[src/rtl/spi_pkg.sv]
// spi_pkg: shared state type and sclk edge-role helper for spi_slave_sync
//  spi_state_e  : IDLE (no frame) / ACTIVE (cs_n asserted)
//  edge_roles_t : which synchronised sclk edge samples mosi and which shifts miso
package spi_pkg;
  typedef enum logic {IDLE, ACTIVE} spi_state_e;
  typedef struct packed {
    logic sample_rise;
    logic shift_rise;
  } edge_roles_t;
  // Leading edge is the one leaving CPOL; CPHA=0 samples on it, CPHA=1 on the trailing one.
  function automatic edge_roles_t edge_roles(input logic cpol, input logic cpha);
    edge_roles_t r;
    r.sample_rise = ~(cpol ^ cpha);
    r.shift_rise = cpol ^ cpha;
    return r;
  endfunction
endpackage

[src/rtl/sync_edge_det.sv]
// sync_edge_det: multi-flop synchroniser with single-cycle rise/fall pulses
//  clk, rst_n : system clock, asynchronous active-low reset
//  i_d        : asynchronous input
//  o_q        : synchronised level
//  o_rise     : 1-cycle pulse when o_q goes 0->1
//  o_fall     : 1-cycle pulse when o_q goes 1->0
module sync_edge_det #(
  parameter int   STAGES  = 2,
  parameter logic RST_VAL = 1'b0
) (
  input  logic clk,
  input  logic rst_n,
  input  logic i_d,
  output logic o_q,
  output logic o_rise,
  output logic o_fall
);
  logic [STAGES-1:0] r_sync;
  logic r_prev;
  always_ff @(posedge clk or negedge rst_n) begin
    if (!rst_n) begin
      r_sync <= {STAGES{RST_VAL}};
      r_prev <= RST_VAL;
    end else begin
      r_sync <= {r_sync[STAGES-2:0], i_d};
      r_prev <= r_sync[STAGES-1];
    end
  end
  assign o_q = r_sync[STAGES-1];
  assign o_rise = o_q & ~r_prev;
  assign o_fall = ~o_q & r_prev;
endmodule

[src/rtl/spi_slave_sync.sv]
// spi_slave_sync: SPI target running entirely in the clk domain, all four modes, multi-word frames
//  clk, rst_n         : system clock, asynchronous active-low reset
//  sclk, cs_n, mosi   : host SPI inputs (asynchronous, synchronised here)
//  miso, miso_oe      : serial data to host and its output enable (high while frame active)
//  tx_data, tx_valid  : next word to send; accepted into the shadow when tx_valid & tx_ready
//  tx_ready           : shadow buffer empty
//  rx_data, rx_valid  : last complete received word and its 1-cycle update pulse
//  tx_underrun        : 1-cycle pulse when a word starts with the shadow empty (zeros sent)
//  frame_active       : synchronised ~cs_n
module spi_slave_sync
  import spi_pkg::*;
#(
  parameter int   DATA_W      = 64,
  parameter logic CPOL        = 1'b0,
  parameter logic CPHA        = 1'b0,
  parameter int   SYNC_STAGES = 2
) (
  input  logic              clk,
  input  logic              rst_n,
  input  logic              sclk,
  input  logic              cs_n,
  input  logic              mosi,
  output logic              miso,
  output logic              miso_oe,
  input  logic [DATA_W-1:0] tx_data,
  input  logic              tx_valid,
  output logic              tx_ready,
  output logic [DATA_W-1:0] rx_data,
  output logic              rx_valid,
  output logic              tx_underrun,
  output logic              frame_active
);
  localparam int CW = $clog2(DATA_W);
  localparam edge_roles_t ROLES = edge_roles(CPOL, CPHA);
  logic w_sclk_q, w_sclk_rise, w_sclk_fall;
  logic w_cs_q, w_cs_rise, w_cs_fall;
  logic [SYNC_STAGES-1:0] r_mosi_sync;
  logic w_mosi;
  spi_state_e r_state, w_state_nxt;
  logic [CW-1:0] r_bit_cnt;
  logic [DATA_W-1:0] r_tx, r_shadow, r_rx_data;
  logic [DATA_W-2:0] r_rx_shift;
  logic [DATA_W-1:0] w_rx_next;
  logic r_shadow_full, r_miso, r_rx_valid, r_underrun;
  logic w_active, w_sclk_edge, w_sample, w_shift, w_sample_en, w_word_end, w_word_start, w_accept;
  sync_edge_det #(.STAGES(SYNC_STAGES), .RST_VAL(CPOL)) u_sclk_sync (
    .clk(clk), .rst_n(rst_n), .i_d(sclk), .o_q(w_sclk_q), .o_rise(w_sclk_rise), .o_fall(w_sclk_fall)
  );
  sync_edge_det #(.STAGES(SYNC_STAGES), .RST_VAL(1'b1)) u_cs_sync (
    .clk(clk), .rst_n(rst_n), .i_d(cs_n), .o_q(w_cs_q), .o_rise(w_cs_rise), .o_fall(w_cs_fall)
  );
  // Same depth as sclk so the synchronised mosi lines up with the detected sample edge.
  always_ff @(posedge clk or negedge rst_n) begin
    if (!rst_n) r_mosi_sync <= '0;
    else r_mosi_sync <= {r_mosi_sync[SYNC_STAGES-2:0], mosi};
  end
  assign w_mosi = r_mosi_sync[SYNC_STAGES-1];
  always_ff @(posedge clk or negedge rst_n) begin
    if (!rst_n) r_state <= IDLE;
    else r_state <= w_state_nxt;
  end
  always_comb begin
    w_active = r_state == ACTIVE;
    w_sclk_edge = w_sclk_rise | w_sclk_fall;
    w_sample = w_sclk_edge & (w_sclk_q == ROLES.sample_rise);
    w_shift = w_sclk_edge & (w_sclk_q == ROLES.shift_rise);
    w_sample_en = w_active & w_sample;
    w_word_end = w_sample_en & (r_bit_cnt == CW'(DATA_W - 1));
    // A cs_n rise on the final sample completes the word but starts no new one.
    w_word_start = (~w_active & w_cs_fall) | (w_word_end & ~w_cs_rise);
    w_accept = tx_valid & ~r_shadow_full;
    w_rx_next = {r_rx_shift, w_mosi};
    w_state_nxt = w_active ? (w_cs_rise ? IDLE : ACTIVE) : (w_cs_fall ? ACTIVE : IDLE);
  end
  always_ff @(posedge clk or negedge rst_n) begin
    if (!rst_n) begin
      r_bit_cnt <= '0;
      r_tx <= '0;
      r_shadow <= '0;
      r_shadow_full <= 1'b0;
      r_rx_shift <= '0;
      r_rx_data <= '0;
      r_rx_valid <= 1'b0;
      r_underrun <= 1'b0;
      r_miso <= 1'b0;
    end else begin
      r_rx_valid <= w_word_end;
      r_underrun <= w_word_start & ~r_shadow_full;
      if (w_accept) r_shadow <= tx_data;
      // No bypass: an accept in a word-start cycle refills the shadow for the following word.
      r_shadow_full <= w_accept | (r_shadow_full & ~w_word_start);
      // In CPHA=0 the trailing edge right after a wrap belongs to the word already loaded.
      if (w_word_start) r_tx <= r_shadow_full ? r_shadow : '0;
      else if (w_active & w_shift & (CPHA || r_bit_cnt != '0)) r_tx <= r_tx << 1;
      if (w_active & w_shift & CPHA) r_miso <= r_tx[DATA_W-1];
      if (w_sample_en) begin
        r_bit_cnt <= w_word_end ? '0 : r_bit_cnt + 1'b1;
        r_rx_shift <= w_rx_next[DATA_W-2:0];
        if (w_word_end) r_rx_data <= w_rx_next;
      end
      if (w_active & w_cs_rise) begin
        r_tx <= '0;
        r_miso <= 1'b0;
        r_bit_cnt <= '0;
        r_rx_shift <= '0;
      end
    end
  end
  assign miso_oe = w_active;
  assign miso = w_active & (CPHA ? r_miso : r_tx[DATA_W-1]);
  assign tx_ready = ~r_shadow_full;
  assign rx_data = r_rx_data;
  assign rx_valid = r_rx_valid;
  assign tx_underrun = r_underrun;
  assign frame_active = ~w_cs_q;
endmodule
[config.mk]
export PLATFORM = ihp-sg13g2
export DESIGN_NAME = spi_slave_sync
export DESIGN_NICKNAME = d
export VERILOG_FILES = /design/src/rtl/spi_pkg.sv /design/src/rtl/sync_edge_det.sv /design/src/rtl/spi_slave_sync.sv
export SDC_FILE = /design/constraint.sdc
export NUM_CORES = 1
export LEC_CHECK = 0
export BUFFER_PORTS_ARGS = -buffer_cell sg13g2_buf_2
export CORE_MARGIN = 24
export CORE_UTILIZATION = 62
export CTS_CLUSTER_SIZE = 5
export DETAILED_ROUTE_END_ITERATION = 8
export GPL_ROUTABILITY_DRIVEN = 0
export PLACE_DENSITY = 0.92
export SYNTH_ARGS = -nofsm -noshare
export SYNTH_HDL_FRONTEND = slang
export SYNTH_HIERARCHICAL = 1
export SYNTH_SLANG_ARGS = --single-unit
[constraint.sdc]
create_clock -name clk -period 3.2 [get_ports clk]
set_input_delay 0.16 -clock clk [delete_from_list [all_inputs] [get_ports clk]]
set_output_delay 0.16 -clock clk [all_outputs]
set_load 0.01 [all_outputs]
[ihp-sg13g2_excerpts/config.mk]
# Excerpt of ihp-sg13g2/config.mk
# The design's config.mk overrides what is set with ?=.
export DONT_USE_CELLS += \
sg13g2_lgcp_1 \
sg13g2_sighold \
sg13g2_slgcp_1 \
sg13g2_dfrbp_2
export CORE_MARGIN ?= 17.5
export PLACE_DENSITY ?= 0.65
export MIN_ROUTING_LAYER    ?= Metal2
export MAX_ROUTING_LAYER    ?= Metal5
[ihp-sg13g2_excerpts/tech.lef]
# Excerpt of ihp-sg13g2/lef/sg13g2_tech.lef
LAYER Metal1
  TYPE ROUTING ;
  DIRECTION HORIZONTAL ;
  PITCH 0.42 ;
  WIDTH 0.16 ;
END Metal1
LAYER Metal2
  TYPE ROUTING ;
  DIRECTION VERTICAL ;
  PITCH 0.48 ;
  WIDTH 0.20 ;
END Metal2
LAYER Metal3
  TYPE ROUTING ;
  DIRECTION HORIZONTAL ;
  PITCH 0.42 ;
  WIDTH 0.20 ;
END Metal3
LAYER Metal4
  TYPE ROUTING ;
  DIRECTION VERTICAL ;
  PITCH 0.48 ;
  WIDTH 0.20 ;
END Metal4
LAYER Metal5
  TYPE ROUTING ;
  DIRECTION HORIZONTAL ;
  PITCH 0.42 ;
  WIDTH 0.20 ;
END Metal5
# Excerpt of ihp-sg13g2/lef/sg13g2_stdcell.lef
SITE CoreSite
  CLASS CORE ;
  SIZE 0.48 BY 3.78 ;
END CoreSite
[ihp-sg13g2_excerpts/setRC.tcl]
# Excerpt of ihp-sg13g2/setRC.tcl
# Resistance in kohm and capacitance in pF, per um of wire. Final timing uses extracted values instead.
set_layer_rc -layer Metal2 -resistance 2.53519E-03 -capacitance 1.69121E-04
set_layer_rc -layer Metal3 -resistance 1.54329E-03 -capacitance 1.82832E-04
set_layer_rc -layer Metal4 -resistance 6.31424E-04 -capacitance 1.66454E-04
set_layer_rc -layer Metal5 -resistance 6.84051E-04 -capacitance 8.57431E-05
set_wire_rc -signal -resistance 2.07259E-03 -capacitance 1.73072E-04
set_wire_rc -clock -resistance 2.48603E-03 -capacitance 1.44812E-04
[ihp-sg13g2_excerpts/cells.lib]
/* Parts of the Liberty data used for synthesis and timing (excerpt, values as in the source). It
   holds, for a selection of cell families, the type with the most instances after synthesis of run
   1. Some cells of the worst setup path after layout of run 1 are included. Delay tables are given
   for some arcs of that path, cut to the rows and columns near its slews and loads. Where several
   tables fit an arc's edges, the slowest sets its delay; tables that set no delay on this path are
   left out. Everything else is left out. */
/* ihp-sg13g2/lib/sg13g2_stdcell_typ_1p20V_25C.lib */
library (sg13g2_stdcell_typ_1p20V_25C) {
  delay_model : table_lookup;
  capacitive_load_unit (1,pf);
  leakage_power_unit : "1pW";
  time_unit : "1ns";
  voltage_unit : "1V";
  nom_temperature : 25;
  nom_voltage : 1.2;
  operating_conditions (sg13g2_stdcell_typ_1p20V_25C) {
    process : 1;
    temperature : 25;
    voltage : 1.2;
  }
  lu_table_template (TIMING_DELAY_7x7ds1) {
    variable_1 : input_net_transition;
    variable_2 : total_output_net_capacitance;
  }
  cell (sg13g2_a221oi_1) {
    area : 14.5152;
    pin (Y) {
      direction : "output";
      function : "!((A1*A2)+(B1*B2)+C1)";
      max_capacitance : 0.3;
      timing () {
        related_pin : "A2";
        timing_sense : negative_unate;
        timing_type : combinational;
        when : "(A1 * B1 * !B2 * !C1)";
        cell_rise (TIMING_DELAY_7x7ds1) {
          index_1 ("0.0186, 0.0966");
          index_2 ("0.001, 0.0234");
          values ( \
            "0.118621, 0.318279", \
            "0.148888, 0.349803" \
          );
        }
      }
    }
    pin (A1) {
      direction : "input";
      capacitance : 0.00296655;
    }
    pin (A2) {
      direction : "input";
      capacitance : 0.00300247;
    }
    pin (B1) {
      direction : "input";
      capacitance : 0.00292453;
    }
    pin (B2) {
      direction : "input";
      capacitance : 0.00302059;
    }
    pin (C1) {
      direction : "input";
      capacitance : 0.0028559;
    }
  }
  cell (sg13g2_buf_1) {
    area : 7.2576;
    pin (X) {
      direction : "output";
      function : "A";
      max_capacitance : 0.3;
      timing () {
        related_pin : "A";
        timing_sense : positive_unate;
        timing_type : combinational;
        cell_rise (TIMING_DELAY_7x7ds1) {
          index_1 ("0.0186, 0.0966, 0.174, 0.3294");
          index_2 ("0.001, 0.0234, 0.039, 0.0648, 0.108");
          values ( \
            "0.0497009, 0.115315, 0.158891, 0.230819, 0.350969", \
            "0.0829743, 0.149228, 0.192875, 0.26469, 0.385024", \
            "0.103788, 0.170779, 0.214343, 0.286279, 0.406452", \
            "0.132908, 0.202704, 0.246186, 0.317797, 0.437829" \
          );
        }
      }
    }
    pin (A) {
      direction : "input";
      capacitance : 0.00226339;
    }
  }
  cell (sg13g2_dfrbpq_1) {
    area : 48.9888;
    cell_leakage_power : 510.516;
    pin (Q) {
      direction : "output";
      function : "IQ";
      max_capacitance : 0.3;
      timing () {
        related_pin : "CLK";
        timing_sense : non_unate;
        timing_type : rising_edge;
        cell_rise (TIMING_DELAY_7x7ds1) {
          index_1 ("0.0186, 0.0966");
          index_2 ("0.001, 0.0234");
          values ( \
            "0.156312, 0.221556", \
            "0.193883, 0.259702" \
          );
        }
      }
    }
    pin (CLK) {
      direction : "input";
      capacitance : 0.00276968;
    }
    pin (D) {
      direction : "input";
      capacitance : 0.00141962;
    }
    pin (RESET_B) {
      direction : "input";
      capacitance : 0.00508666;
    }
    ff (IQ,IQN) {
      clear : "RESET_B'";
      clocked_on : "CLK";
      next_state : "D";
    }
  }
  cell (sg13g2_mux2_1) {
    area : 18.144;
    cell_leakage_power : 246.339;
    pin (X) {
      direction : "output";
      function : "(!S*A0)+(S*A1)";
      max_capacitance : 0.3;
    }
    pin (A0) {
      direction : "input";
      capacitance : 0.00278055;
    }
    pin (A1) {
      direction : "input";
      capacitance : 0.00288461;
    }
    pin (S) {
      direction : "input";
      capacitance : 0.00505031;
    }
  }
  cell (sg13g2_nand2_1) {
    area : 7.2576;
    cell_leakage_power : 81.2456;
    pin (Y) {
      direction : "output";
      function : "!(A*B)";
      max_capacitance : 0.3;
      timing () {
        related_pin : "B";
        timing_sense : negative_unate;
        timing_type : combinational;
        cell_fall (TIMING_DELAY_7x7ds1) {
          index_1 ("0.174, 0.3294");
          index_2 ("0.001, 0.0234, 0.039");
          values ( \
            "0.0739712, 0.196359, 0.264002", \
            "0.0923331, 0.247586, 0.323694" \
          );
        }
      }
    }
    pin (A) {
      direction : "input";
      capacitance : 0.00288593;
    }
    pin (B) {
      direction : "input";
      capacitance : 0.00297812;
    }
  }
  cell (sg13g2_nor4_2) {
    area : 21.7728;
    pin (Y) {
      direction : "output";
      function : "!(A+B+C+D)";
      max_capacitance : 0.6;
      timing () {
        related_pin : "B";
        timing_sense : negative_unate;
        timing_type : combinational;
        cell_rise (TIMING_DELAY_7x7ds1) {
          index_1 ("0.0966, 0.174, 0.3294");
          index_2 ("0.0468, 0.078");
          values ( \
            "0.407908, 0.592791", \
            "0.429142, 0.614416", \
            "0.469407, 0.655678" \
          );
        }
      }
    }
    pin (A) {
      direction : "input";
      capacitance : 0.00575888;
    }
    pin (B) {
      direction : "input";
      capacitance : 0.00571716;
    }
    pin (C) {
      direction : "input";
      capacitance : 0.00567206;
    }
    pin (D) {
      direction : "input";
      capacitance : 0.00553397;
    }
  }
  cell (sg13g2_o21ai_1) {
    area : 9.072;
    pin (Y) {
      direction : "output";
      function : "!((A1+A2)*B1)";
      max_capacitance : 0.3;
      timing () {
        related_pin : "A1";
        timing_sense : negative_unate;
        timing_type : combinational;
        cell_fall (TIMING_DELAY_7x7ds1) {
          index_1 ("0.0186, 0.0966");
          index_2 ("0.001, 0.0234");
          values ( \
            "0.0463427, 0.141384", \
            "0.0732122, 0.176555" \
          );
        }
      }
    }
    pin (A1) {
      direction : "input";
      capacitance : 0.00337155;
    }
    pin (A2) {
      direction : "input";
      capacitance : 0.0033406;
    }
    pin (B1) {
      direction : "input";
      capacitance : 0.00320963;
    }
  }
}
; ---- Word-level counts from Yosys, hierarchy flattened
; Cells that the tools add are included.
[word_totals]
ff_bits = 273
elab_cells = 60
out_inout_bits = 70
in_bits = 70
[classes]
n_eq_ne = 1
add_sub_neg = 1
mux = 12
n_bitwise = 28
n_reduce_logical = 4
[op_table]
columns = cell, n
row1 = $mux W64, 4
row2 = $mux W63, 2
row3 = $mux W6, 3
row4 = $and A1 B1 Y1, 17
row5 = $not A1 Y1, 8
row6 = $add A6 B1 Y6 const B, 1
row7 = $eq A6 B6 Y1 const B, 1
row8 = $reduce_bool A6 Y1, 1
row9 = $mux W1, 3
row10 = $or A1 B1 Y1, 3
row11 = $reduce_bool A3 Y1, 1
row12 = $reduce_and A2 Y1, 1
row13 = $reduce_bool A2 Y1, 1

; ---- Logic depth before layout (Yosys ltp)
; Gate-level depths: netlist of run 1.
[logic_depth]
depth_word = 11
depth_mapped = 9
ltp_nobuf = 6

; ---- By module
; Netlist of run 1, hierarchy kept.
[modules_own_cells]
columns = module, seq_area_each_um2, n_inst, area_per_inst_um2, cells_each
row1 = spi_slave_sync, 13080.0, 1, 20796.7, 967
row2 = sync_edge_det (u_cs_sync), 147.0, 1, 183.3, 7
row3 = sync_edge_det (u_sclk_sync), 147.0, 1, 165.1, 5

; ---- Worst setup path after synthesis of run 1
; No wires, ideal clock.
[synth_timing]
path_kind = reg2reg
startpoint = reg u_sclk_sync.r_sync[1]
endpoint = reg r_tx[23]
setup_slack_ns = 1.846
setup_ns = 0.138
t_arrival_ns = 1.216
path_stages_with_launch = 10
n_path_buf = 3
required_time_ns = 3.062
synth_period_minus_slack_ns = 1.354
path_cell_list = dfrbpq_1 -> nor2b_1 -> o21ai_1 -> nor4_2 -> a21o_1 -> buf_8 -> buf_8 -> buf_2 -> nand2_1 -> a221oi_1
[synth_between]
elab_cells_between_ends = 15
classes_between = 2 x mux / 12 x bitwise / 1 x reduce/logical
[synth_lines]
columns = item, line
row1 = from (decl), sync_edge_det.sv:18  ; logic [STAGES-1:0] r_sync;
row2 = from (signal assigned), sync_edge_det.sv:22  ; r_sync <= {STAGES{RST_VAL}};
row3 = from (signal assigned), sync_edge_det.sv:25  ; r_sync <= {r_sync[STAGES-2:0], i_d};
row4 = $and A1 B1 Y1 (*), sync_edge_det.sv:30  ; assign o_rise = o_q & ~r_prev;
row5 = named net w_sclk_rise, spi_slave_sync.sv:35  ; logic w_sclk_q, w_sclk_rise, w_sclk_fall;
row6 = $or A1 B1 Y1 (*), spi_slave_sync.sv:64  ; w_sclk_edge = w_sclk_rise | w_sclk_fall;
row7 = $and A1 B1 Y1, spi_slave_sync.sv:65  ; w_sample = w_sclk_edge & (w_sclk_q == ROLES.sample_rise);
row8 = $and A1 B1 Y1, spi_slave_sync.sv:67  ; w_sample_en = w_active & w_sample;
row9 = $and A1 B1 Y1, spi_slave_sync.sv:68  ; w_word_end = w_sample_en & (r_bit_cnt == CW'(DATA_W - 1));
row10 = $and A1 B1 Y1, spi_slave_sync.sv:70  ; w_word_start = (~w_active & w_cs_fall) | (w_word_end & ~w_cs_rise);
row11 = $or A1 B1 Y1, spi_slave_sync.sv:70
row12 = $mux W64, spi_slave_sync.sv:93  ; if (w_word_start) r_tx <= r_shadow_full ? r_shadow : '0;
row13 = $mux W64, spi_slave_sync.sv:101  ; if (w_active & w_cs_rise) begin
row14 = to (signal assigned), spi_slave_sync.sv:93
row15 = to (signal assigned), spi_slave_sync.sv:94  ; else if (w_active & w_shift & (CPHA || r_bit_cnt != '0)) r_tx <= r_tx << 1;
row16 = to (decl), spi_slave_sync.sv:41  ; logic [DATA_W-1:0] r_tx, r_shadow, r_rx_data;
; The timed path passes the listed nets; every way through them passes the cells marked *.
; A chain may end at the register's enable or synchronous reset.

; ---- Final worst setup path of run 1
[layout_timing]
startpoint = reg u_sclk_sync.r_sync[1]
endpoint = reg r_tx[43]
; Same word-level chain as after synthesis.

; ---- Cells and area after synthesis of run 1, for the excerpt's cell types
[synth_cell_usage]
columns = cell_type, n, area_um2
row1 = dfrbpq_1, 273, 13373.9
row2 = nand2_1, 258, 1872.5
row3 = mux2_1, 128, 2322.4
row4 = a221oi_1, 127, 1843.4
row5 = buf_1, 48, 348.4
row6 = nor4_2, 2, 43.5
row7 = o21ai_1, 2, 18.1
row8 = types not in the excerpt (16), 141, 1322.7
row9 = total, 979, 21145.0

; ---- Cell delays on the worst setup path of the routed design of run 1
; Loads are pin plus wire capacitance. Wire resistance can move a delay away from a plain table lookup.
[layout_path_start]
path_kind = reg2reg
launch_clock_arrival_ns = 0.3210
[layout_path_arcs]
columns = cell_type, arc, edge_in_out, wire_delay_in_ns, input_transition_ns, fanout, load_cap_pF, cell_delay_ns
row1 = dfrbpq_1, CLK -> Q, rise -> rise, 0.0000, 0.0223, 5, 0.0175, 0.2062
row2 = nor2b_1, B_N -> Y, rise -> rise, 0.0001, 0.0790, 2, 0.0074, 0.1353
row3 = o21ai_1, A1 -> Y, rise -> fall, 0.0000, 0.0795, 4, 0.0216, 0.1605
row4 = nor4_2, B -> Y, fall -> rise, 0.0004, 0.1512, 7, 0.0471, 0.4242
row5 = a21o_1, A1 -> X, rise -> rise, 0.0001, 0.4378, 7, 0.0380, 0.3140
row6 = buf_1, A -> X, rise -> rise, 0.0008, 0.1639, 7, 0.0437, 0.2238
row7 = buf_1, A -> X, rise -> rise, 0.0012, 0.1835, 7, 0.0264, 0.1811
row8 = buf_1, A -> X, rise -> rise, 0.0001, 0.1145, 8, 0.0419, 0.2053
row9 = nand2_1, B -> Y, rise -> fall, 0.0010, 0.1758, 1, 0.0063, 0.1032
row10 = a221oi_1, A2 -> Y, fall -> rise, 0.0001, 0.0636, 1, 0.0050, 0.1714
[layout_path_end]
t_arrival_ns = 2.4500
required_time_ns = 3.3702
setup_slack_ns = 0.9202

==> results.yml, run 1 <==
run_status:
  status: "completed"
cells_and_area:
  diodes: 0
  design_area_um2: 25900
  area_delta_synth_final_pct: 22.5
  drive_above_1_share: 0.164
  multi_input_area_um2: 7070
  layout.nets: 1347
  fillCellCount: 1111
  seqCellArea_um2: 13400
drt:
  antenna_left: 0
  wl_mm: 43.4
  drc: 0
  routed_via_density: 7.11
  firstDrtPassIters: 5
  drt-initial-drc-count: 799
  vias: 9074
  routedWlPerCell_um: 34.0
pwr:
  leakagePower_uw: 0.710
  irDropWorstVdd_mv: 6.81
  powerDensity_nw_per_um2: 396
grt:
  overflow: 0
  track_usage: 0.103
  antenna_found_initial: 0
  grt_pass1_wl_mm: 66.4
  grt_max_degree: 9
  grt_pass1_vias: 9006
sta:
  fin_crit_sh: 0.712
  relSlewSlack: 0.819
  finalCriticalPeriod_ns: 2.28
  skew_ns: 0.0122
  rsz0062_at_grt: "false"
  drv_fanout: 0
  drv_slew: 0
  final_hold_viol_count: 0
  holdWs_ns: 0.0251
  worst_slew_pin_slew_ns: 0.453
  setup_tns_ns: 0
  clock.fmax_ghz: 0.439
  setup_viol: 0
critical_path:
  crit_type: "reg2reg"
  crit_required_ns: 3.37
  reg2reg_from: "u_sclk_sync/r_sync[1]$_DFF_PN0_"
  endpoint_kind: "flip-flop"
  rr_endpoint: "r_tx[43]$_DFFE_PN0P_"
  start_kind: "flip-flop"
  path_max_fanout: 8
  reg2reg_depth: 9
  arrival_ns: 2.45
  r2r_slack_ns: 0.92
yosys:
  synth_common_cells: "273 x dfrbpq_1, 258 x nand2_1, 128 x mux2_1"
  synth-main-ff-cell: "dfrbpq_1"
  synth-warning-count: 5
  syn-num-nets: 1049
  postSynthCellCount: 979
  seq_area_frac_synth: 0.632
  yosysMostFrequentCell: "dfrbpq_1"
  yosys.cell_types.count: 23
  ys_ff_latch: 273
  synth_top_area_frac: 0.632
  syn_avg_cell_area_um2: 21.6
  synth_top_cell_by_area: "dfrbpq_1"
  synthesis.area_um2: 21100
  netlist_top_cells_area: "dfrbpq_1 63%, mux2_1 11%, nand2_1 8.9%"
floorplan:
  dieArea_um2: 54100
  io_pins: 140
  die_x_um: 233
  die_y_um: 233
  coreArea_um2: 33400
  tapCellCount: 0
  initial_utilization: 0.632
  std_cell_rows: 48
placement:
  dpl.hpwl_mm: 28.0
  place_area_um2: 22900
  io_buffers: 139
run:
  maxCapViolations: 0
worst_hold_path:
  hold_path_startpoint: "tx_data[48]"
  holdPathEnd: "r_shadow[48]$_DFFE_PN0P_"
  hold_class: "in2reg"
  min_path_cells: 2
cts:
  cts_buffer_depth: 3
  path_clk_slew_ns: 0.02
  clk_latency_ns: 0.32
  cts_tree: "built"
  clockRootBuffer: "buf_8"
  cts_made_buffers: 64
  clock_sinks: 273
  htreeDepth: 3
through the flow:
stage / worst slack (ns) / utilization / power, µW / cells
floorplan: 1.85 / - / 6040 / 979
global placement: 1.16 / 0.684 / 6290 / 1195
detailed placement: 0.952 / 0.684 / 6340 / 1195
CTS: 0.955 / 0.769 / 10200 / 1266
global route: 0.786 / 0.774 / 10500 / 1277
finish: 0.920 / 0.774 / 10200 / 1277
worst max-delay path by stage:
stage / start / to / cells after the start
2_1_floorplan: u_sclk_sync/r_sync[1]$_DFF_PN0_ / r_tx[23]$_DFFE_PN0P_ / 9
4_1_cts: u_sclk_sync/r_sync[1]$_DFF_PN0_ / r_tx[43]$_DFFE_PN0P_ / 9
6_report: u_sclk_sync/r_sync[1]$_DFF_PN0_ / r_tx[43]$_DFFE_PN0P_ / 9
3_5_place_dp: u_sclk_sync/r_sync[1]$_DFF_PN0_ / r_tx[43]$_DFFE_PN0P_ / 9
3_3_place_gp: u_sclk_sync/r_sync[1]$_DFF_PN0_ / r_tx[46]$_DFFE_PN0P_ / 10
5_1_grt: u_sclk_sync/r_sync[1]$_DFF_PN0_ / r_tx[43]$_DFFE_PN0P_ / 9
cell usage in the layout, fill, tap and decap left out:
cell type | synthesis | layout
buf_2 | 28 | 140
or2_1 | 2 | 2
dfrbpq_1 | 273 | 273
buf_16 | 0 | 56
a21o_1 | 3 | 3
o21ai_1 | 2 | 2
inv_2 | 0 | 1
a221oi_1 | 127 | 127
nand4_1 | 2 | 2
mux2_1 | 128 | 128
buf_1 | 48 | 155
nor4_1 | 1 | 1
nor2b_1 | 5 | 5
xor2_1 | 3 | 3
xnor2_1 | 3 | 3
nand3_1 | 2 | 2
nor2b_2 | 2 | 2
buf_8 | 2 | 9
nand2_1 | 258 | 258
inv_1 | 7 | 7
nor4_2 | 2 | 2
and2_1 | 3 | 3
nor2_1 | 12 | 12
dlygate4sd3_1 | 0 | 16
a21oi_1 | 65 | 65
repair_timing:
action | 4_1_cts | 5_1_grt
hold endpoints to repair | 5 | 11
gates resized for setup | 0 | 0
setup buffers | 0 | 0
hold buffers | 5 | 11
flip-flops by register name, indices dropped and copies added, names as in the netlist:
signal and count:
miso_oe 1, r_bit_cnt 6, r_mosi_sync 2, r_rx_shift 63, r_shadow 64, r_shadow_full 1
r_tx 64, rx_data 64, rx_valid 1, tx_underrun 1, u_cs_sync/r_prev 1, u_cs_sync/r_sync 2
u_sclk_sync/r_prev 1, u_sclk_sync/r_sync 2
critical path, stage by stage, from the launching register on:
cell and delay, ns:
dfrbpq_1 0.21, nor2b_1 0.14, o21ai_1 0.16, nor4_2 0.42, a21o_1 0.31, buf_1 0.22
buf_1 0.18, buf_1 0.21, nand2_1 0.10, a221oi_1 0.17
layer usage:
metal	up-vias	share of wire	routed length (µm)	track usage
Metal4	2	0.047	2020	0.00369
Metal2	4347	0.53	22900	0.273
Metal1	4371	-	-	-
Metal5	-	0.000069	3	0
Metal3	354	0.43	18500	0.150
logic make-up after synthesis:
| group | share of synthesized area |
|---|---|
| DFF | 0.632 |
| xor gates and xnor gates | 0.00412 |
| buffers and inverters | 0.0332 |
| and+or+nand+nor | 0.103 |
| AOI/OAI and AO/OA | 0.118 |
| muxes | 0.110 |
cell type report:
| type | instances | area share |
|---|---|---|
| sequential | 273 | 0.516 |
| clock buffer | 65 | 0.106 |
| timing repair buffer | 311 | 0.103 |
| clock inverter | 1 | 0.000280 |
| inverter | 7 | 0.00147 |
| multi-input combinational | 620 | 0.273 |
where the power goes:
group          switching (µW)  internal [µW]
combinational             382            424
sequential                279           5270
clock                    1170           2730
total                    1830           8420
No activity file was read; power rests on OpenSTA's default activity.
==> inputs of run 2 (changes only) <==
- ABC_AREA: default -> 1
- CORE_UTILIZATION: 62 -> 52
- PLACE_DENSITY: 0.92 -> 0.83
- clock period: 3.2 -> 1.9 ns (I/O delays scaled with it)
==> run 2 against run 1 <==
Global-route usage decreased by 1.2 points. Wire length increased by 0.77%. Sequential power increased by 75%. Power increased by 77%. Combinational power increased by 130%. Cell count increased by 22%. Count of clock-buffer cells in the layout unchanged. Design area increased by 5.0%. Clock power increased by 67%. Critical path type unchanged. Critical endpoint is now r_rx_shift[52]$_DFFE_PN0P_. Largest power group unchanged. Highest routed layer unchanged.
==> results.yml, run 2 <==
sta:
  drv_slew: 0
  clock.fmax_ghz: 0.586
  rsz0062_at_grt: "false"
  relSlewSlack: 0.835
  skew_ns: 0.00831
  final_hold_viol_count: 0
  fin_crit_sh: 0.899
  setup_tns_ns: 0
  finalCriticalPeriod_ns: 1.71
  worst_slew_pin_slew_ns: 0.415
  setup_viol: 0
  drv_fanout: 0
cells_and_area:
  drive_above_1_share: 0.156
  layout.nets: 1624
  final_common_cell: "dfrbpq_1"
  final_cell_mix: "273 x dfrbpq_1, 261 x nand2_1, 190 x nand3_1"
  diodes: 0
  design_area_um2: 27200
  area_delta_synth_final_pct: 26.6
floorplan:
  dieArea_um2: 63100
  die_x_um: 251
  die_y_um: 251
  std_cell_rows: 53
  tapCellCount: 0
  io_pins: 140
  initial_utilization: 0.528
  coreArea_um2: 40700
drt:
  routedWlPerCell_um: 28.1
  firstDrtPassIters: 4
  wl_metal4_mm: 1.33
  routed_via_density: 6.16
  drc: 0
  drt-initial-drc-count: 665
  vias: 9568
  wirelength_metal2_mm: 23.9
  metal3_length_mm: 18.5
  wl_mm: 43.7
  antenna_left: 0
cts:
  cts_buffer_depth: 3
  htreeDepth: 3
  cts_resized: 0
  clk_latency_ns: 0.32
  clockRootBuffer: "buf_8"
  cts_tree: "built"
  clock_sinks: 273
  path_clk_slew_ns: 0.02
  cts_made_buffers: 64
pwr:
  irDropWorstVdd_mv: 13.2
  p_switching_uw: 3310
  power.internal_uw: 14800
  combPwrFrac: 0.104
  p_sw_frac: 0.183
  p_total_uw: 18100
  p_seq_frac: 0.536
  powerDensity_nw_per_um2: 666
  clkPwrFrac: 0.360
  leakagePower_uw: 1.09
run_status:
  status: "completed"
grt:
  antenna_found_initial: 0
  overflow: 0
  grt_pass1_vias: 9782
  grt_max_degree: 9
  grt_pass1_wl_mm: 68.0
  track_usage: 0.0916
placement:
  dpl.hpwl_mm: 28.6
  io_buffers: 139
  place_area_um2: 23300
yosys:
  postSynthCellCount: 1180
  ys_ff_latch: 273
  syn_avg_cell_area_um2: 18.2
  synth_top_area_frac: 0.623
  yosys.cell_types.count: 25
  synth_top_cell_by_area: "dfrbpq_1"
  synthesis.area_um2: 21500
  synth-main-ff-cell: "dfrbpq_1"
  netlist_top_cells_area: "dfrbpq_1 62%, nand2_1 8.8%, nand3_1 8.0%"
  synth_common_cells: "273 x dfrbpq_1, 261 x nand2_1, 190 x nand3_1"
  seq_area_frac_synth: 0.623
  syn-num-nets: 1250
  synth-warning-count: 5
  yosysMostFrequentCell: "dfrbpq_1"
run:
  maxCapViolations: 0
critical_path:
  endpoint_kind: "flip-flop"
  crit_required_ns: 2.08
  path_max_fanout: 8
  arrival_ns: 1.89
  crit_type: "reg2reg"
  start_kind: "flip-flop"
worst_hold_path:
  hold_class: "reg2reg"
run 2: cell count changes after synthesis, sizes merged, moves of 4 or more:
cell    before  now
nor2b        7    1
inv          7   81
nor3         0    7
nand3        2  190
nor2        12   75
a221oi     127    2
nand2      258  262
o21ai        2   66
buf         79   86
mux2       128   65
run 2: final cells by class:
class	instances	area [µm²]
fillers	1726	13500
flip-flops and latches	273	13400
multi-input cells	740	6760
repair buffers	394	3860
clock buffers	65	2750
inverters	81	452
clock inverters	1	7.26
run 2: worst max-delay path, stage by stage (launching register included):
cell      delay (ns)
dfrbpq_1        0.21
inv_2           0.04
nor2_2          0.04
nor2_1          0.05
nor3_2          0.09
buf_1           0.20
buf_1           0.22
buf_1           0.18
buf_1           0.17
buf_1           0.19
nand3_1         0.11
o21ai_1         0.06
run 2: cell families after synthesis:
family | synth area share
simple gates | 0.202
flops | 0.623
buf+inv | 0.0626
compound gates | 0.0575
mux | 0.0549
run 2: routing by layer:
| layer | vias up | global-route usage | share of wire |
|---|---|---|---|
| Metal4 | 2 | 0.000835 | 0.030 |
| Metal1 | 4869 | - | - |
| Metal5 | - | 0 | 0.000023 |
| Metal3 | 248 | 0.137 | 0.42 |
| Metal2 | 4449 | 0.240 | 0.55 |
run 2: worst paths after layout:
path                                                  from                       endpoint  slack [ns]  cells after the start
min                          u_cs_sync/r_sync[0]$_DFF_PN1_  u_cs_sync/r_sync[1]$_DFF_PN1_        0.19                      0
min in group asynchronous                            rst_n     r_rx_shift[44]$_DFFE_PN0P_        0.21                      2
max                        u_sclk_sync/r_sync[1]$_DFF_PN0_     r_rx_shift[52]$_DFFE_PN0P_        0.19                     11
max reg2reg                u_sclk_sync/r_sync[1]$_DFF_PN0_     r_rx_shift[52]$_DFFE_PN0P_        0.19                     11
max in group asynchronous                            rst_n        rx_data[33]$_DFFE_PN0P_        1.14                      4
min reg2reg                  u_cs_sync/r_sync[0]$_DFF_PN1_  u_cs_sync/r_sync[1]$_DFF_PN1_        0.19                      0
run 2: per-stage QoR:
stage,instances,util,hold WS (ns),worst slack (ns)
2_1_floorplan,1180,-,0.127,0.738
3_3_place_gp,1418,0.573,0.184,0.126
5_1_grt,1554,0.669,0.178,0.00711
6_report,1554,0.669,0.191,0.193
3_5_place_dp,1419,0.573,0.186,0.0734
4_1_cts,1552,0.668,0.125,0.0216
run 2: what timing repair did:
item / in CTS / in global routing
hold buffers: 67 / 0
hold endpoints to repair: 67 / 0
setup buffers: 0 / 2
endpoints found under the setup margin: 0 / 56
run 2: power groups by stage:
stage	Sequential, µW	Combinational, µW	Clock [µW]
3_3_place_gp	9720	1640	0
2_1_floorplan	9560	1300	0
4_1_cts	9700	1810	6540
3_5_place_dp	9740	1700	0
5_1_grt	9790	2050	6800
6_report	9710	1880	6520
==> inputs of run 3 (changes only) <==
- CORE_UTILIZATION: 52 -> 45
- PLACE_DENSITY: 0.83 -> 0.74
==> run 3 against run 2 <==
Power is 0.60% lower. Critical endpoint is now r_rx_shift[19]$_DFFE_PN0P_. Largest cell class unchanged. Worst setup slack better by 0.031 ns. Clock skew is 0.0031 ns higher. Hold slack worse by 0.076 ns. Cell count is 0.64% higher. Critical path depth is 2 lower.
==> results.yml, run 3 (same netlist as run 2, synthesis figures left out) <==
run_status:
  status: "completed"
placement:
  place_area_um2: 23300
  dpl.hpwl_mm: 28.4
  dp_slack_ns: 0.116
  io_buffers: 139
cells_and_area:
  area_delta_synth_final_pct: 26.6
  layout.nets: 1634
  design_area_um2: 27200
  finish.utilization: 0.578
  drive_above_1_share: 0.150
  final_cell_mix: "273 x dfrbpq_1, 261 x nand2_1, 190 x nand3_1"
  fillCellCount: 2352
  final_common_cell: "dfrbpq_1"
  seqCellArea_um2: 13400
  diodes: 0
  multi_input_area_um2: 6760
cts:
  clockRootBuffer: "buf_8"
  clk_latency_ns: 0.33
  cts_tree: "built"
  path_clk_slew_ns: 0.02
  cts_buffer_depth: 3
  clock_sinks: 273
  cts_made_buffers: 64
  htreeDepth: 3
drt:
  drt-initial-drc-count: 445
  antenna_left: 0
  routedWlPerCell_um: 25.6
  wl_metal4_um: 665
  vias: 9133
  wirelength_metal2_mm: 21.0
  wl_mm: 40.0
  firstDrtPassIters: 5
  drc: 0
  metal3_length_mm: 18.3
  routed_via_density: 5.84
pwr:
  power.internal_uw: 14800
  irDropWorstVdd_mv: 8.37
  clkPwrFrac: 0.362
  powerDensity_nw_per_um2: 662
  p_switching_uw: 3220
  p_sw_frac: 0.179
  leakagePower_uw: 1.46
  p_seq_frac: 0.537
  p_total_uw: 18000
  combPwrFrac: 0.101
sta:
  final_hold_viol_count: 0
  skew_ns: 0.0114
  setup_tns_ns: 0
  fin_crit_sh: 0.882
  finalCriticalPeriod_ns: 1.68
  setup_viol: 0
  setup_slack_ns: 0.223
  drv_fanout: 0
  rsz0062_at_grt: "false"
  relSlewSlack: 0.875
  worst_slew_pin_slew_ns: 0.313
  drv_slew: 0
  clock.fmax_ghz: 0.596
floorplan:
  dieArea_um2: 71000
  die_x_um: 266
  initial_utilization: 0.456
  die_y_um: 266
  io_pins: 140
  std_cell_rows: 57
  tapCellCount: 0
  coreArea_um2: 47100
grt:
  grt_max_degree: 9
  grt_pass1_vias: 9787
  overflow: 0
  track_usage: 0.0734
  grt_pass1_wl_mm: 63.8
  antenna_found_initial: 0
critical_path:
  arrival_ns: 1.87
  path_max_fanout: 8
  reg2reg_depth: 9
  rr_endpoint: "r_rx_shift[19]$_DFFE_PN0P_"
  start_kind: "flip-flop"
  endpoint_kind: "flip-flop"
  reg2reg_from: "u_cs_sync/r_sync[1]$_DFF_PN1_"
  r2r_slack_ns: 0.22
  crit_start: "u_cs_sync/r_sync[1]$_DFF_PN1_"
  crit_required_ns: 2.10
  crit_type: "reg2reg"
run:
  maxCapViolations: 0
worst_hold_path:
  hold_class: "in2async"
[run 3: cell count changes in the layout (fill, tap and decap cells not counted)]
cell / change
buf_1: +19
buf_2: -4
buf_4: -1
buf_8: -4
inv_1: -1
inv_2: +1
[run 3: final cells by class]
cell class / instances / area share
clock inverter: 1 / 0.000267
multi-input combinational: 740 / 0.248
inverter: 81 / 0.0167
sequential: 273 / 0.492
clock buffer: 65 / 0.101
timing repair buffer: 404 / 0.142
[run 3: worst max path at each step]
stage	endpoint	depth (start not counted)	slack, ns
after floorplan	r_tx[10]$_DFFE_PN0P_	11	0.74
after global placement	r_rx_shift[19]$_DFFE_PN0P_	8	0.24
after detailed placement	r_rx_shift[7]$_DFFE_PN0P_	9	0.12
after CTS	r_rx_shift[19]$_DFFE_PN0P_	9	0.11
after global routing	r_rx_shift[19]$_DFFE_PN0P_	10	0.03
final	r_rx_shift[19]$_DFFE_PN0P_	9	0.22
[run 3: per-stage QoR]
| stage | std cells | hold WS [ns] |
|---|---|---|
| floorplan | 1180 | 0.127 |
| global placement | 1430 | 0.185 |
| detailed placement | 1431 | 0.189 |
| CTS | 1564 | 0.128 |
| global route | 1564 | 0.124 |
| finish | 1564 | 0.115 |
[run 3: power by group through the flow]
| stage | logic (µW) | clock network [µW] | registers (µW) |
|---|---|---|---|
| finish | 1810 | 6510 | 9670 |
| global route | 2000 | 6780 | 9770 |
| CTS | 1790 | 6560 | 9680 |
| detailed placement | 1690 | 0 | 9730 |
| global placement | 1650 | 0 | 9720 |
| floorplan | 1300 | 0 | 9560 |
[run 3: timing repair]
action	CTS	global route
gates resized for setup	0	1
endpoints found under the setup margin	0	8
hold endpoints to repair	67	0
setup buffers	0	0
hold buffers	67	0
[run 3: metal layers]
layer,share of wire,vias to the layer above,global-route usage
Metal1,-,4882,-
Metal2,0.53,4138,0.178
Metal3,0.46,113,0.121
Metal4,0.017,0,0.000239
Metal5,0,-,0
[run 3: critical path, cell delays in order, from the launching register on]
cell and delay (ns):
dfrbpq_1 0.21, nor2_2 0.09, nand2_1 0.22, inv_2 0.17, nor2_1 0.07, inv_1 0.16
buf_1 0.20, buf_1 0.14, buf_1 0.18, o21ai_1 0.09
